**config.mk**
```make
export PLATFORM = ihp-sg13g2
export DESIGN_NAME = reg_select_scoreboard
export DESIGN_NICKNAME = d
export VERILOG_FILES = /design/src/rtl/reg_select_scoreboard_pkg.sv /design/src/rtl/reg_select_scoreboard_decoder.sv /design/src/rtl/reg_select_scoreboard.sv
export SDC_FILE = /design/constraint.sdc
export NUM_CORES = 1
export LEC_CHECK = 0
export BUFFER_PORTS_ARGS = -buffer_cell sg13g2_buf_2
export CORE_UTILIZATION = 28
export DETAILED_ROUTE_END_ITERATION = 16
export SYNTH_ARGS = -nofsm -noshare
export SYNTH_HDL_FRONTEND = slang
export SYNTH_SLANG_ARGS = --single-unit
```
**constraint.sdc**
```tcl
create_clock -name clk -period 1.2 [get_ports clk]
set_input_delay 0.12 -clock clk [delete_from_list [all_inputs] [get_ports clk]]
set_output_delay 0.12 -clock clk [all_outputs]
set_load 0.005 [all_outputs]
```
**src/rtl/reg_select_scoreboard_pkg.sv**
```systemverilog
// Shared CPU definitions for the register-select / scoreboard slice.
// Provides default widths, the instruction field offset helper and the
// opcode enumeration. There are no ports; the other files import this package.
package reg_select_scoreboard_pkg;

  localparam int unsigned DATA_W_DEF  = 32;
  localparam int unsigned NREGS_DEF   = 16;
  localparam int unsigned OP_W_DEF    = 5;
  localparam int unsigned CONST_W_DEF = 18;
  localparam int unsigned SEL_W_DEF   = $clog2(NREGS_DEF);

  // Register fields are packed directly below the opcode.
  // idx 1 = ra, 2 = rb, 3 = rc.
  function automatic int unsigned field_lsb(input int unsigned data_w,
                                            input int unsigned op_w,
                                            input int unsigned sel_w,
                                            input int unsigned idx);
    return data_w - op_w - idx * sel_w;
  endfunction

  localparam int unsigned RA_LSB_DEF = field_lsb(DATA_W_DEF, OP_W_DEF, SEL_W_DEF, 1);
  localparam int unsigned RB_LSB_DEF = field_lsb(DATA_W_DEF, OP_W_DEF, SEL_W_DEF, 2);
  localparam int unsigned RC_LSB_DEF = field_lsb(DATA_W_DEF, OP_W_DEF, SEL_W_DEF, 3);

  typedef enum logic [OP_W_DEF-1:0] {
    OP_NOP  = 5'd0,
    OP_LD   = 5'd1,
    OP_LDR  = 5'd2,
    OP_ST   = 5'd3,
    OP_STR  = 5'd4,
    OP_LA   = 5'd5,
    OP_LAR  = 5'd6,
    OP_BR   = 5'd8,
    OP_BRL  = 5'd9,
    OP_ADD  = 5'd12,
    OP_ADDI = 5'd13,
    OP_SUB  = 5'd14,
    OP_AND  = 5'd20,
    OP_OR   = 5'd22,
    OP_STOP = 5'd31
  } opcode_e;

endpackage

```
**src/rtl/reg_select_scoreboard_decoder.sv**
```systemverilog
// onehot_decoder: binary index to one-hot vector.
//   sel    in   SEL_W  binary index
//   onehot out  NREGS  bit sel set, all others clear
module onehot_decoder #(
  parameter int unsigned SEL_W = 4,
  parameter int unsigned NREGS = 16
) (
  input  logic [SEL_W-1:0] sel,
  output logic [NREGS-1:0] onehot
);

  always_comb begin
    onehot      = '0;
    onehot[sel] = 1'b1;
  end

endmodule

```
**src/rtl/reg_select_scoreboard.sv**
```systemverilog
// reg_select_scoreboard: instruction register, register-field select logic,
// one-hot register enables and a pending-write scoreboard.
//   clk, rst_n              clock, async active-low reset
//   ir, ir_ld               instruction word and its load strobe
//   gra, grb, grc           pick ra / rb / rc field (priority in that order)
//   r_in, r_out, ba_out     register write / read / base-address read strobes
//   issue                   mark current ra as pending write
//   retire, retire_sel      clear pending write on retire_sel
//   op, c_sign              opcode and sign-extended constant from the IR
//   reg_in, reg_out         one-hot register enables
//   sel                     effective register index
//   busy, hazard            scoreboard and hazard flag for the current IR
//   zero_out                base-address read of R0 (bus forces 0)
module reg_select_scoreboard
  import reg_select_scoreboard_pkg::*;
#(
  parameter int unsigned DATA_W  = DATA_W_DEF,
  parameter int unsigned NREGS   = NREGS_DEF,
  parameter int unsigned OP_W    = OP_W_DEF,
  parameter int unsigned CONST_W = CONST_W_DEF,
  localparam int unsigned SEL_W  = $clog2(NREGS)
) (
  input  logic              clk,
  input  logic              rst_n,
  input  logic [DATA_W-1:0] ir,
  input  logic              ir_ld,
  input  logic              gra,
  input  logic              grb,
  input  logic              grc,
  input  logic              r_in,
  input  logic              r_out,
  input  logic              ba_out,
  input  logic              issue,
  input  logic              retire,
  input  logic [SEL_W-1:0]  retire_sel,
  output logic [OP_W-1:0]   op,
  output logic [DATA_W-1:0] c_sign,
  output logic [NREGS-1:0]  reg_in,
  output logic [NREGS-1:0]  reg_out,
  output logic [SEL_W-1:0]  sel,
  output logic [NREGS-1:0]  busy,
  output logic              hazard,
  output logic              zero_out
);

  localparam int unsigned RA_LSB = field_lsb(DATA_W, OP_W, SEL_W, 1);
  localparam int unsigned RB_LSB = field_lsb(DATA_W, OP_W, SEL_W, 2);
  localparam int unsigned RC_LSB = field_lsb(DATA_W, OP_W, SEL_W, 3);

  logic [DATA_W-1:0] ir_q;
  logic [SEL_W-1:0]  sel_q;
  logic [SEL_W-1:0]  sel_c;
  logic [SEL_W-1:0]  ra, rb, rc;
  logic [NREGS-1:0]  dec;
  logic              any_gr;

  assign op     = ir_q[DATA_W-1 -: OP_W];
  assign ra     = ir_q[RA_LSB +: SEL_W];
  assign rb     = ir_q[RB_LSB +: SEL_W];
  assign rc     = ir_q[RC_LSB +: SEL_W];
  assign c_sign = {{(DATA_W-CONST_W){ir_q[CONST_W-1]}}, ir_q[CONST_W-1:0]};

  assign any_gr = gra | grb | grc;

  always_comb begin
    sel_c = sel_q;
    if (gra)      sel_c = ra;
    else if (grb) sel_c = rb;
    else if (grc) sel_c = rc;
  end

  assign sel = sel_c;

  always_ff @(posedge clk or negedge rst_n) begin
    if (!rst_n) begin
      ir_q  <= '0;
      sel_q <= '0;
    end else begin
      if (ir_ld)  ir_q  <= ir;
      if (any_gr) sel_q <= sel_c;
    end
  end

  // Set is written after clear so that an issue and a retire naming the
  // same register leave it busy; distinct registers both take effect.
  // ra here is from the IR before any same-cycle ir_ld.
  always_ff @(posedge clk or negedge rst_n) begin
    if (!rst_n) begin
      busy <= '0;
    end else begin
      if (retire) busy[retire_sel] <= 1'b0;
      if (issue)  busy[ra]         <= 1'b1;
    end
  end

  assign hazard = busy[ra] | busy[rb] | busy[rc];

  onehot_decoder #(
    .SEL_W(SEL_W),
    .NREGS(NREGS)
  ) u_dec (
    .sel   (sel_c),
    .onehot(dec)
  );

  // A base-address read of R0 yields constant zero instead of the register.
  assign zero_out = ba_out & (sel_c == '0);
  assign reg_in   = r_in ? dec : '0;
  assign reg_out  = (r_out | (ba_out & (sel_c != '0))) ? dec : '0;

endmodule

```
**ihp-sg13g2_excerpts/config.mk**
```make
# Some lines of ihp-sg13g2/config.mk
# The design's config.mk overrides what is set with ?=.
export DONT_USE_CELLS += \
sg13g2_lgcp_1 \
sg13g2_sighold \
sg13g2_slgcp_1 \
sg13g2_dfrbp_2
export CORE_MARGIN ?= 17.5
export PLACE_DENSITY ?= 0.65
export MIN_ROUTING_LAYER    ?= Metal2
export MAX_ROUTING_LAYER    ?= Metal5
```
**ihp-sg13g2_excerpts/tech.lef**
```lef
# Some lines of ihp-sg13g2/lef/sg13g2_tech.lef
LAYER Metal1
  TYPE ROUTING ;
  DIRECTION HORIZONTAL ;
  PITCH 0.42 ;
  WIDTH 0.16 ;
END Metal1
LAYER Metal2
  TYPE ROUTING ;
  DIRECTION VERTICAL ;
  PITCH 0.48 ;
  WIDTH 0.20 ;
END Metal2
LAYER Metal3
  TYPE ROUTING ;
  DIRECTION HORIZONTAL ;
  PITCH 0.42 ;
  WIDTH 0.20 ;
END Metal3
LAYER Metal4
  TYPE ROUTING ;
  DIRECTION VERTICAL ;
  PITCH 0.48 ;
  WIDTH 0.20 ;
END Metal4
LAYER Metal5
  TYPE ROUTING ;
  DIRECTION HORIZONTAL ;
  PITCH 0.42 ;
  WIDTH 0.20 ;
END Metal5
# Some lines of ihp-sg13g2/lef/sg13g2_stdcell.lef
SITE CoreSite
  CLASS CORE ;
  SIZE 0.48 BY 3.78 ;
END CoreSite
```
**ihp-sg13g2_excerpts/setRC.tcl**
```tcl
# Some lines of ihp-sg13g2/setRC.tcl
# Resistance in kohm and capacitance in pF, per um of wire. Final timing uses extracted values instead.
set_layer_rc -layer Metal2 -resistance 2.53519E-03 -capacitance 1.69121E-04
set_layer_rc -layer Metal3 -resistance 1.54329E-03 -capacitance 1.82832E-04
set_layer_rc -layer Metal4 -resistance 6.31424E-04 -capacitance 1.66454E-04
set_layer_rc -layer Metal5 -resistance 6.84051E-04 -capacitance 8.57431E-05
set_wire_rc -signal -resistance 2.07259E-03 -capacitance 1.73072E-04
set_wire_rc -clock -resistance 2.48603E-03 -capacitance 1.44812E-04
```
**ihp-sg13g2_excerpts/cells.lib**
```liberty
/* An excerpt, not the whole library; the values are those that the flow read. It holds, for a
   selection of cell families, the type with the most total area after synthesis (run 1). It also
   covers part of the worst setup path after layout (run 1). Delay tables are given for some arcs of
   that path, cut to the rows and columns near its slews and loads. Other cells, attributes and
   tables are omitted. */
/* ihp-sg13g2/lib/sg13g2_stdcell_typ_1p20V_25C.lib */
library (sg13g2_stdcell_typ_1p20V_25C) {
  delay_model : table_lookup;
  capacitive_load_unit (1,pf);
  leakage_power_unit : "1pW";
  time_unit : "1ns";
  voltage_unit : "1V";
  input_threshold_pct_fall : 50;
  input_threshold_pct_rise : 50;
  nom_temperature : 25;
  nom_voltage : 1.2;
  output_threshold_pct_fall : 50;
  output_threshold_pct_rise : 50;
  slew_lower_threshold_pct_fall : 20;
  slew_lower_threshold_pct_rise : 20;
  slew_upper_threshold_pct_fall : 80;
  slew_upper_threshold_pct_rise : 80;
  operating_conditions (sg13g2_stdcell_typ_1p20V_25C) {
    process : 1;
    temperature : 25;
    voltage : 1.2;
  }
  lu_table_template (TIMING_DELAY_7x7ds1) {
    variable_1 : input_net_transition;
    variable_2 : total_output_net_capacitance;
  }
  cell (sg13g2_buf_1) {
    area : 7.2576;
    cell_leakage_power : 110.317;
    pin (X) {
      direction : "output";
      function : "A";
    }
    pin (A) {
      direction : "input";
      capacitance : 0.00226339;
    }
  }
  cell (sg13g2_dfrbpq_1) {
    area : 48.9888;
    cell_leakage_power : 510.516;
    pin (Q) {
      direction : "output";
      function : "IQ";
    }
    pin (CLK) {
      direction : "input";
      capacitance : 0.00276968;
    }
    pin (D) {
      direction : "input";
      capacitance : 0.00141962;
    }
    pin (RESET_B) {
      direction : "input";
      capacitance : 0.00508666;
    }
    ff (IQ,IQN) {
      clear : "RESET_B'";
      clocked_on : "CLK";
      next_state : "D";
    }
  }
  cell (sg13g2_dfrbpq_2) {
    area : 50.8032;
    pin (Q) {
      direction : "output";
      function : "IQ";
      timing () {
        related_pin : "CLK";
        timing_sense : non_unate;
        timing_type : rising_edge;
        cell_fall (TIMING_DELAY_7x7ds1) {
          index_1 ("0.0186, 0.0966, 0.174");
          index_2 ("0.001, 0.0468");
          values ( \
            "0.166796, 0.229169", \
            "0.204373, 0.266674", \
            "0.229688, 0.291984" \
          );
        }
      }
    }
    pin (CLK) {
      direction : "input";
      capacitance : 0.00277906;
    }
    pin (D) {
      direction : "input";
      capacitance : 0.00142328;
    }
    pin (RESET_B) {
      direction : "input";
      capacitance : 0.00513072;
    }
    ff (IQ,IQN) {
      clear : "RESET_B'";
      clocked_on : "CLK";
      next_state : "D";
    }
  }
  cell (sg13g2_mux2_1) {
    area : 18.144;
    cell_leakage_power : 246.339;
    pin (X) {
      direction : "output";
      function : "(!S*A0)+(S*A1)";
      timing () {
        related_pin : "A1";
        timing_sense : positive_unate;
        timing_type : combinational;
        cell_fall (TIMING_DELAY_7x7ds1) {
          index_1 ("0.0186, 0.0966");
          index_2 ("0.001, 0.0234");
          values ( \
            "0.0969935, 0.171768", \
            "0.128675, 0.204437" \
          );
        }
      }
    }
    pin (A0) {
      direction : "input";
      capacitance : 0.00278055;
    }
    pin (A1) {
      direction : "input";
      capacitance : 0.00288461;
    }
    pin (S) {
      direction : "input";
      capacitance : 0.00505031;
    }
  }
  cell (sg13g2_nand3_1) {
    area : 9.072;
    pin (Y) {
      direction : "output";
      function : "!(A*B*C)";
      timing () {
        related_pin : "B";
        timing_sense : negative_unate;
        timing_type : combinational;
        cell_fall (TIMING_DELAY_7x7ds1) {
          index_1 ("0.0186, 0.0966, 0.174");
          index_2 ("0.001, 0.0234");
          values ( \
            "0.0533148, 0.188643", \
            "0.0793009, 0.223065", \
            "0.0964369, 0.254611" \
          );
        }
      }
    }
    pin (A) {
      direction : "input";
      capacitance : 0.00287977;
    }
    pin (B) {
      direction : "input";
      capacitance : 0.00300949;
    }
    pin (C) {
      direction : "input";
      capacitance : 0.00297917;
    }
  }
  cell (sg13g2_nor2_1) {
    area : 7.2576;
    cell_leakage_power : 82.9235;
    pin (Y) {
      direction : "output";
      function : "!(A+B)";
      timing () {
        related_pin : "B";
        timing_sense : negative_unate;
        timing_type : combinational;
        cell_rise (TIMING_DELAY_7x7ds1) {
          index_1 ("0.174, 0.3294, 0.6408");
          index_2 ("0.001, 0.0234");
          values ( \
            "0.0706742, 0.236449", \
            "0.0875366, 0.294866", \
            "0.110238, 0.382659" \
          );
        }
      }
    }
    pin (A) {
      direction : "input";
      capacitance : 0.00304068;
    }
    pin (B) {
      direction : "input";
      capacitance : 0.00291906;
    }
  }
  cell (sg13g2_o21ai_1) {
    area : 9.072;
    cell_leakage_power : 126.64;
    pin (Y) {
      direction : "output";
      function : "!((A1+A2)*B1)";
    }
    pin (A1) {
      direction : "input";
      capacitance : 0.00337155;
    }
    pin (A2) {
      direction : "input";
      capacitance : 0.0033406;
    }
    pin (B1) {
      direction : "input";
      capacitance : 0.00320963;
    }
  }
}
```
; Use of the excerpt's cells after synthesis (run 1)
[synth_cell_usage]
columns = cell_type, n, area_um2
row1 = dfrbpq_1, 52, 2547.4
row2 = mux2_1, 33, 598.8
row3 = o21ai_1, 42, 381.0
row4 = buf_1, 41, 297.6
row5 = nor2_1, 28, 203.2
row6 = nand3_1, 11, 99.8
row7 = other types (20), 106, 1284.4
row8 = all cells, 313, 5412.2

; Cell delays on the worst setup path of the routed design (run 1)
; With extracted wires. A load is pins plus wire; the timer also models wire resistance, so a delay can differ from the table's value at that load.
[layout_path_start]
kind = register -> output
launch_clk_at_ns = 0.1732
[layout_arcs]
columns = cell_type, pins, edge_in_out, input_wire_delay_ns, input_slew_ns, fanout, output_load_pF, arc_delay_ns
row1 = dfrbpq_2, CLK -> Q, rise -> fall, 0.0000, 0.0315, 2, 0.0138, 0.1903
row2 = mux2_1, A1 -> X, fall -> fall, 0.0002, 0.0342, 1, 0.0049, 0.1165
row3 = o21ai_1, A2 -> Y, fall -> rise, 0.0001, 0.0398, 1, 0.0056, 0.0995
row4 = mux2_2, A1 -> X, rise -> rise, 0.0001, 0.0915, 5, 0.0238, 0.1601
row5 = buf_2, A -> X, rise -> rise, 0.0003, 0.0679, 2, 0.0099, 0.0935
row6 = nand3_1, B -> Y, rise -> fall, 0.0001, 0.0331, 4, 0.0193, 0.1698
row7 = nor2_1, B -> Y, fall -> rise, 0.0000, 0.1790, 1, 0.0076, 0.1206
row8 = buf_2, A -> X, rise -> rise, 0.0001, 0.1022, 1, 0.0078, 0.1058
[layout_path_end]
arrival_ns = 1.2301
required_ns = 1.0800
setup_slack_ns = -0.1501

==> flow_summary.ini, run 1 <==
[worst_hold_path]
min_path_type = in -> reg

[global_route]
grt_max_degree = 9
grt_pass1_wl_mm = 21.66
grt-ovfl-total = 0
grt_pass1_vias = 2902
antenna_found_initial = 0
grt_usage = 0.06383

[layout]
drive_gt1_frac = 0.4572
instances_no_fill = 479
nFillCells = 1206
n_antenna_cell = 0
finalNetCount = 524
syn2layout_area_growth_pct = 33.26
final_cell_area_sq_um = 7212

[critical_path]
critPathArrivalTime_ns = 1.23
start_kind = register
regToRegSetupSlack_ns = 0.22
crit_chain = mux2_1 -> o21ai_1 -> mux2_2 -> buf_2 -> nand3_1 -> nor2_1 -> buf_2
crit_buf_inv = 2
worst_path_largest_cell_delay_ns = 0.19
worstSetupEndpointType = output port
setup.worst_path.class = reg -> out
slowest_stage = dfrbpq_2
crit_fanout = 5
required_ns = 1.08
crit_top_cell = buf_2
cp_top_family = simple AND/OR/NAND/NOR gates

[clock_network]
holdBufCountCts = 0
clock_sinks = 52
tritoncts = done
cts.htree.levels = 3
path_clk_slew_ns = 0.03
cts_buffers = 9
clkLatencyLatePin_ns = 0.18
cts_buffer_depth = 2
clockRootBuffer = buf_8

[sta]
skew_ns = 0.003656
finalSetupTns_ns = -2.782
fmax_mhz = 740.7
grt_setup_unrepaired = true
drv_fanout = 0
relSlewSlack = 0.8920
hold_violations = 0
finalSetupViolations = 34
slew_violations = 0
worstMarginPinSlew_ns = 0.2707
final.period_utilization = 1.125
worst_slack_ns = -0.1501
layout_min_cycle_time_ns = 1.350

[placed_design]
gp_congestion = 0.5599
placed_area_sq_um = 6550
hpwl_mm = 11.65
place_inst = 441
io_buffer_count = 137
place_ws_ns = -0.01472

[synth]
yosysWarnings = 1
postSynthAreaPerCell_sq_um = 17.29
yosysSeqAreaShare = 0.4707
synth.top_cell.area_share = 0.4707
syn_nets = 360
syn-instance-count = 313
synth_area_leaders = dfrbpq_1 (47%), mux2_1 (11%), mux4_1 (7.0%)
synth_top_area_cell = dfrbpq_1
synth_area_sq_um = 5412
ys_types = 26
synth_seq_cells = 52

[floorplanning]
rows = 36
chipWidth_microns = 174.0
taps = 0
ios = 138
die_y_microns = 174.0
die_area_sq_um = 30290
start_util = 0.2867
core-area_sq_um = 18880

[detailed_routing]
drt_iter0_markers = 152
wl_metal3_mm = 5.942
dr.max_layer_used = Metal4
dr_total_vias = 2779
metal2_length_mm = 8.406
antenna_left = 0
wirelength_mm = 14.74
dr_wl_metal4_microns = 387
drt_first_pass_iters = 4
via_per_inst = 5.802
wl_per_cell_microns = 30.76
drc = 0

[power]
power_leakage_nw = 774.6
clkPwrFrac = 0.199
vdd_ir_drop_max_mv = 5.977
power.switching_w = 0.001187
swShare = 0.2343
pwr-share-seq = 0.571
powerDensity_nw_per_um2 = 702.4
combPwrFrac = 0.230
p_total_w = 0.005066
p_int_w = 0.003878

[run_status]
status = finished, violations left
violations = setup timing

[job]
max-cap-violations = 0
==> synth_stat cells <==
cell type	number
mux2_1	33
mux2_2	1
or2_1	5
nor3_1	9
buf_8	3
dfrbpq_1	52
nor3_2	1
a22oi_1	4
o21ai_1	42
buf_1	41
a21oi_1	5
and2_1	1
nand2b_1	15
inv_1	17
nand3b_1	3
nand3_1	11
nand2_1	17
nor2b_1	3
nand2b_2	2
nand4_1	2
a221oi_1	2
mux4_1	10
a21o_1	1
nor2_1	28
buf_2	2
buf_4	3
==> per-stage QoR <==
step	utilization	hold slack, ns
after floorplan	-	0.2170
after global placement	0.3470	0.2939
after detailed placement	0.3470	0.2952
after CTS	0.3704	0.1005
after global routing	0.3821	0.1078
final	0.3821	0.1119
==> path summary, 6_finish.rpt <==
| kind | startpoint | cells after the start | end |
|---|---|---|---|
| worst max-delay path | ir_q[18] | 7 | reg_in[2] |
| worst min-delay path | ir[23] | 3 | ir_q[23] |
| worst max register to register | ir_q[23] | 5 | busy[2] |
| worst min register to register | ir_q[4] | 1 | ir_q[4] |
| max in group asynchronous | rst_n | 3 | ir_q[15] |
| min in group asynchronous | rst_n | 1 | busy[1] |
==> layer usage <==
layer   vias up  track usage
Metal1     1428            -
Metal2     1278       0.1725
Metal3       73      0.09245
Metal4        0            0
Metal5        -            0
==> state kept, by name, summed over array words and instances (netlist names) <==
name / count
busy: 16
ir_q: 32
sel_q: 4
==> what timing repair did <==
action	4_1_cts	5_1_grt
endpoints found under the setup margin	34	35
endpoints found under the hold margin	0	0
setup buffers	14	12
cloned	0	0
pin swaps	14	20
gates resized for setup	24	33
==> area by class of cell <==
class / count / area (sq um) / share of cell area
clock buffers: 9 / 212.3 / 0.02943
clock inverters: 4 / 21.77 / 0.003019
inverters: 17 / 97.98 / 0.01358
multi-input cells: 195 / 2498 / 0.3464
flip-flops and latches: 52 / 2555 / 0.3542
repair buffers: 202 / 1827 / 0.2533
==> cell families after synthesis <==
family          Yosys count  synth area share
mux                      44            0.1847
flops                    52            0.4707
simple gates             97            0.1535
buf+inv                  66           0.09655
compound gates           54           0.09451
==> power by group through the flow <==
stage | Combinational [W] | Sequential (W) | Clock [W]
final | 0.00117 | 0.00289 | 0.00101
after global routing | 0.00127 | 0.00293 | 0.00110
after CTS | 0.00110 | 0.00289 | 0.00104
after detailed placement | 0.00105 | 0.00291 | 0
after global placement | 0.00104 | 0.00290 | 0
after floorplan | 0.000608 | 0.00283 | 0
==> cells in the final DEF, fill, tap and decap left out, drive strengths merged, types with 5 or more instances in the layout <==
master,n
buf,211
dfrbpq,52
o21ai,42
mux2,34
nor2,28
inv,21
nand2b,17
nand2,17
nand3,11
nor3,10
mux4,10
or2,5
a21oi,5
==> worst reg2reg max path, delay by kind of cell, from the launching register on <==
| family | cells | stage delay (ns) |
|---|---|---|
| DFF | 1 | 0.23 |
| and+or+nand+nor | 1 | 0.22 |
| AOI/OAI and AO/OA | 1 | 0.14 |
| buffers and inverters | 3 | 0.25 |
Note: power is estimated with default switching activity, not from simulation.
==> run 2, diff against run 1 <==
--- a/config.mk
+++ b/config.mk
@@ -5,6 +5,7 @@
 export SDC_FILE = /design/constraint.sdc
 export NUM_CORES = 1
 export LEC_CHECK = 0
+export ABC_AREA = 1
 export BUFFER_PORTS_ARGS = -buffer_cell sg13g2_buf_2
 export CORE_UTILIZATION = 28
 export DETAILED_ROUTE_END_ITERATION = 16
==> constraint.sdc (replaced) <==
create_clock -name clk -period 1.7 [get_ports clk]
set_input_delay 0.17 -clock clk [delete_from_list [all_inputs] [get_ports clk]]
set_output_delay 0.17 -clock clk [all_outputs]
set_load 0.005 [all_outputs]
==> flow_summary.ini, run 2 <==
[synth]
synth_top_flop_cell = dfrbpq_1
synth_seq_cells = 52
postSynthAreaPerCell_sq_um = 13.65
yosysMostFrequentCell = nand2_1
syn_nets = 470
syn-instance-count = 423
synth_area_leaders = dfrbpq_1 (44%), nand2_1 (12%), o21ai_1 (8.6%)
ys_types = 19
synth_top_area_cell = dfrbpq_1
synth.top_cell.area_share = 0.4411
synth_area_sq_um = 5775
yosysSeqAreaShare = 0.4411
yosys-top-cells-count = nand2_1 (94), o21ai_1 (55), dfrbpq_1 (52), buf_1 (44)
yosysWarnings = 1

[floorplanning]
die_area_sq_um = 31900
start_util = 0.2887
die_y_microns = 178.6
core-area_sq_um = 20010
rows = 37
chipWidth_microns = 178.6
taps = 0
ios = 138

[layout]
largest_reg_flops = 32
top_regs = ir_q x32, busy x16, sel_q x4
top_register = ir_q
finalNetCount = 596
n_antenna_cell = 0
syn2layout_area_growth_pct = 22.15
final_common_cell = buf_2
layout_common_cells = buf_2 (138), nand2_1 (94), o21ai_1 (55)
instances_no_fill = 551
drive_gt1_frac = 0.3122

[clock_network]
holdBufCountCts = 0
clockRootBuffer = buf_8
cts_buffers = 9
cts.htree.levels = 3
clkLatencyLatePin_ns = 0.18
clock_sinks = 52
cts_buffer_depth = 2
tritoncts = done
path_clk_slew_ns = 0.03

[sta]
worst_slack_ns = 0.1156
hold-worst-slack_ns = 0.1539
finalSetupViolations = 0
slew_violations = 0
hold_violations = 0
final.period_utilization = 0.9320
skew_ns = 0.003259
finalSetupTns_ns = 0
drv_fanout = 0
fmax_mhz = 631.1
worstMarginPinSlew_ns = 0.2447
grt_setup_unrepaired = false
relSlewSlack = 0.9024
layout_min_cycle_time_ns = 1.584

[detailed_routing]
wl_per_cell_microns = 26.58
drt_iter0_markers = 168
antenna_left = 0
drc = 0
wirelength_mm = 14.64
dr_total_vias = 3144
via_per_inst = 5.706
drt_first_pass_iters = 4

[worst_hold_path]
hold_depth = 3
min_path_type = in -> reg

[placed_design]
hpwl_mm = 12.36
gp_congestion = 0.5356
place_inst = 538
io_buffer_count = 137
place_ws_ns = 0.2171

[critical_path]
crit_fanout = 8
critPathArrivalTime_ns = 1.41
setup.worst_path.class = reg -> out
r2r_end = busy[4]
required_ns = 1.53
regToRegSetupSlack_ns = 0.73
reg2reg_from = ir_q[24]
endpoint = reg_out[3]
worstSetupEndpointType = output port
start_kind = register
cp-startpoint = ir_q[25]
r2r_cells = 4

[job]
max-cap-violations = 0

[run_status]
status = completed

[global_route]
grt_usage = 0.06044
grt_max_degree = 9
grt_pass1_wl_mm = 21.56
grt-ovfl-total = 0
antenna_found_initial = 0
grt_pass1_vias = 3051

[power]
p_total_w = 0.003431
powerDensity_nw_per_um2 = 486.4
vdd_ir_drop_max_mv = 3.900
power_leakage_nw = 840.4
## run 2: cell count changes in the layout (fill, tap and decap cells not counted), moves of 10 or more
cell      before  now
nand3_1       11   37
buf_2        160  138
nand2_1       13   94
buf_1         36   24
inv_1         18   41
mux4_1        10    0
nor3_2        10    0
o21ai_1       42   55
nand2b_1      14    4
nor2_1        12   37
mux2_1        33   21
nor2_2        16    3
## run 2: worst max-delay path, cell delays in order, from the launching register on
cell and delay [ns]:
dfrbpq_1 0.20, inv_1 0.12, a21oi_1 0.12, nand2_2 0.06, nand2_2 0.08, nor2_2 0.12, nand2_2 0.10, nand2_2 0.11
buf_4 0.16, a21oi_1 0.07, buf_2 0.10
## run 2: cells by family after synthesis
| kind of cell | count (synthesis) | share of synthesized area |
|---|---|---|
| and+or+nand+nor | 185 | 0.2545 |
| AOI/OAI and AO/OA | 76 | 0.1288 |
| muxes | 21 | 0.06598 |
| DFF | 52 | 0.4411 |
| buffers and inverters | 89 | 0.1096 |
## run 2: how the worst min path moves through the flow
stage / startpoint / end
after floorplan: rst_n / busy[0]
after global placement: busy[5] / busy[5]
after detailed placement: ir_q[13] / ir_q[13]
after CTS: ir[19] / ir_q[19]
after global routing: ir[19] / ir_q[19]
final: ir[19] / ir_q[19]
## run 2: area by class of cell
type | count | area, sq um
inverter | 41 | 237.7
sequential | 52 | 2547
clock inverter | 4 | 21.77
clock buffer | 9 | 212.3
fill | 1342 | 12950
multi-input combinational | 282 | 2595
timing repair buffer | 163 | 1441
## run 2: power by group
part	switching, W	internal, W	total [W]
clock network	0.000305	0.000397	0.000703
logic	0.000410	0.000319	0.000728
registers	0.000122	0.00188	0.00200
## run 2: per-stage QoR
stage | instance area [sq um] | utilization
floorplan | 5775 | -
global placement | 6815 | 0.3406
detailed placement | 6815 | 0.3406
CTS | 7049 | 0.3523
global route | 7054 | 0.3526
finish | 7054 | 0.3526
## run 2: metal layers
layer	up-vias	track usage	wire, microns
Metal1	1631	-	-
Metal2	1422	0.1582	7936
Metal3	91	0.08914	6193
Metal4	0	0.001987	514
Metal5	-	0	0
## run 2: repair_timing
| action | in CTS | in global routing |
|---|---|---|
| setup buffers | 0 | 0 |
| resized for setup | 0 | 1 |
| endpoints found under the setup margin | 0 | 8 |
==> run 3, diff against run 2 <==
--- a/config.mk
+++ b/config.mk
@@ -8,6 +8,7 @@
 export ABC_AREA = 1
 export BUFFER_PORTS_ARGS = -buffer_cell sg13g2_buf_2
 export CORE_UTILIZATION = 28
+export CTS_BUF_LIST = sg13g2_buf_16
 export DETAILED_ROUTE_END_ITERATION = 16
 export SYNTH_ARGS = -nofsm -noshare
 export SYNTH_HDL_FRONTEND = slang
==> flow_summary.ini, run 3 (same netlist as run 2, synthesis figures left out) <==
[run_status]
status = completed

[clock_network]
clock_sinks = 52
cts_buffers = 9
clockRootBuffer = buf_16
ctsResizeCount = 0
clkLatencyLatePin_ns = 0.16
cts_buffer_depth = 2
holdBufCountCts = 0
postCtsSetupBuffers = 0
path_clk_slew_ns = 0.02
tritoncts = done
cts.htree.levels = 3

[sta]
worstMarginPinSlew_ns = 0.2447
skew_ns = 0.002837
slew_violations = 0
fmax_mhz = 636.9
layout_min_cycle_time_ns = 1.570
final.period_utilization = 0.9236
finalSetupViolations = 0
hold_violations = 0
finalSetupTns_ns = 0
drv_fanout = 0
relSlewSlack = 0.9024
grt_setup_unrepaired = false

[global_route]
grt-ovfl-total = 0
metal4_usage = 0
grt_pass1_vias = 3049
grt_usage = 0.06072
grt_pass1_wl_mm = 21.57
grt_max_degree = 9
gr-usage-metal2 = 0.1615
grt_use_metal3 = 0.08914
grt_busiest_layer = Metal2
antenna_found_initial = 0

[layout]
final_cell_area_sq_um = 7250
finalNetCount = 596
drive_gt1_frac = 0.3122
top_register = ir_q
layout_common_cells = buf_2 (138), nand2_1 (94), o21ai_1 (55)
nFillCells = 1323
final_common_cell = buf_2
post-route-util = 0.3624
n_antenna_cell = 0
syn2layout_area_growth_pct = 25.54
top_regs = ir_q x32, busy x16, sel_q x4
largest_reg_flops = 32

[floorplanning]
core-area_sq_um = 20010
chipWidth_microns = 178.6
die_area_sq_um = 31900
start_util = 0.2887
die_y_microns = 178.6
taps = 0
rows = 37
ios = 138

[critical_path]
worstSetupEndpointType = output port
required_ns = 1.53
crit_fanout = 8
start_kind = register
setup.worst_path.class = reg -> out
critPathArrivalTime_ns = 1.40

[power]
power_leakage_nw = 834.4
vdd_ir_drop_max_mv = 11.92
powerDensity_nw_per_um2 = 533.3
p_total_w = 0.003866

[detailed_routing]
drt_first_pass_iters = 4
dr_total_vias = 3136
wirelength_mm = 14.66
drc = 0
wl_per_cell_microns = 26.60
drt_iter0_markers = 142
antenna_left = 0
via_per_inst = 5.691

[job]
max-cap-violations = 0

[worst_hold_path]
min_path_type = in -> reg

[placed_design]
placed_area_sq_um = 6815
io_buffer_count = 137
gp_congestion = 0.5356
hpwl_mm = 12.36
-- run 3: changes by cell type in the layout (fill, tap and decap cells not counted) --
cell    delta
buf_16     +9
buf_8      -9
-- run 3: layer usage --
layer	up-vias	wire, microns
Metal1	1635	-
Metal2	1398	7896
Metal3	101	6161
Metal4	2	596
Metal5	-	2
-- run 3: cell type report --
type                            instances  area (sq um)  share of cell area
Clock buffer                            9         408.2             0.05631
Inverter                               41         237.7             0.03278
Timing Repair Buffer                  163          1441              0.1987
Multi-Input combinational cell        282          2595              0.3579
Clock inverter                          4         21.77            0.003003
Sequential cell                        52          2547              0.3514
-- run 3: path summary, 6_finish.rpt --
kind | slack [ns] | depth (start not counted) | endpoint | from
worst min register to register | 0.31 | 1 | ir_q[13] | ir_q[13]
worst max-delay path | 0.13 | 10 | reg_out[3] | ir_q[25]
max in group asynchronous | 0.96 | 3 | busy[5] | rst_n
worst min-delay path | 0.17 | 3 | ir_q[19] | ir[19]
min in group asynchronous | 0.21 | 1 | ir_q[18] | rst_n
worst max register to register | 0.74 | 4 | busy[4] | ir_q[24]
-- run 3: metrics by stage --
stage | hold slack, ns | setup slack, ns | std cells
final | 0.1684 | 0.1300 | 551
after global routing | 0.1564 | 0.02803 | 551
after CTS | 0.1536 | 0.1080 | 551
after detailed placement | 0.3085 | 0.2171 | 538
after global placement | 0.3026 | 0.3106 | 538
after floorplan | 0.2670 | 0.5123 | 423
-- run 3: worst max-delay path, cell delays in order (launching register included) --
cell	delay (ns)
dfrbpq_1	0.19
inv_1	0.12
a21oi_1	0.12
nand2_2	0.06
nand2_2	0.08
nor2_2	0.12
nand2_2	0.10
nand2_2	0.11
buf_4	0.16
a21oi_1	0.07
buf_2	0.10
-- run 3: power breakdown --
| part | total [W] | internal [W] | switching [W] |
|---|---|---|---|
| clock | 0.00114 | 0.000776 | 0.000363 |
| combinational | 0.000726 | 0.000319 | 0.000407 |
| sequential | 0.00200 | 0.00188 | 0.000120 |
| total | 0.00387 | 0.00298 | 0.000889 |
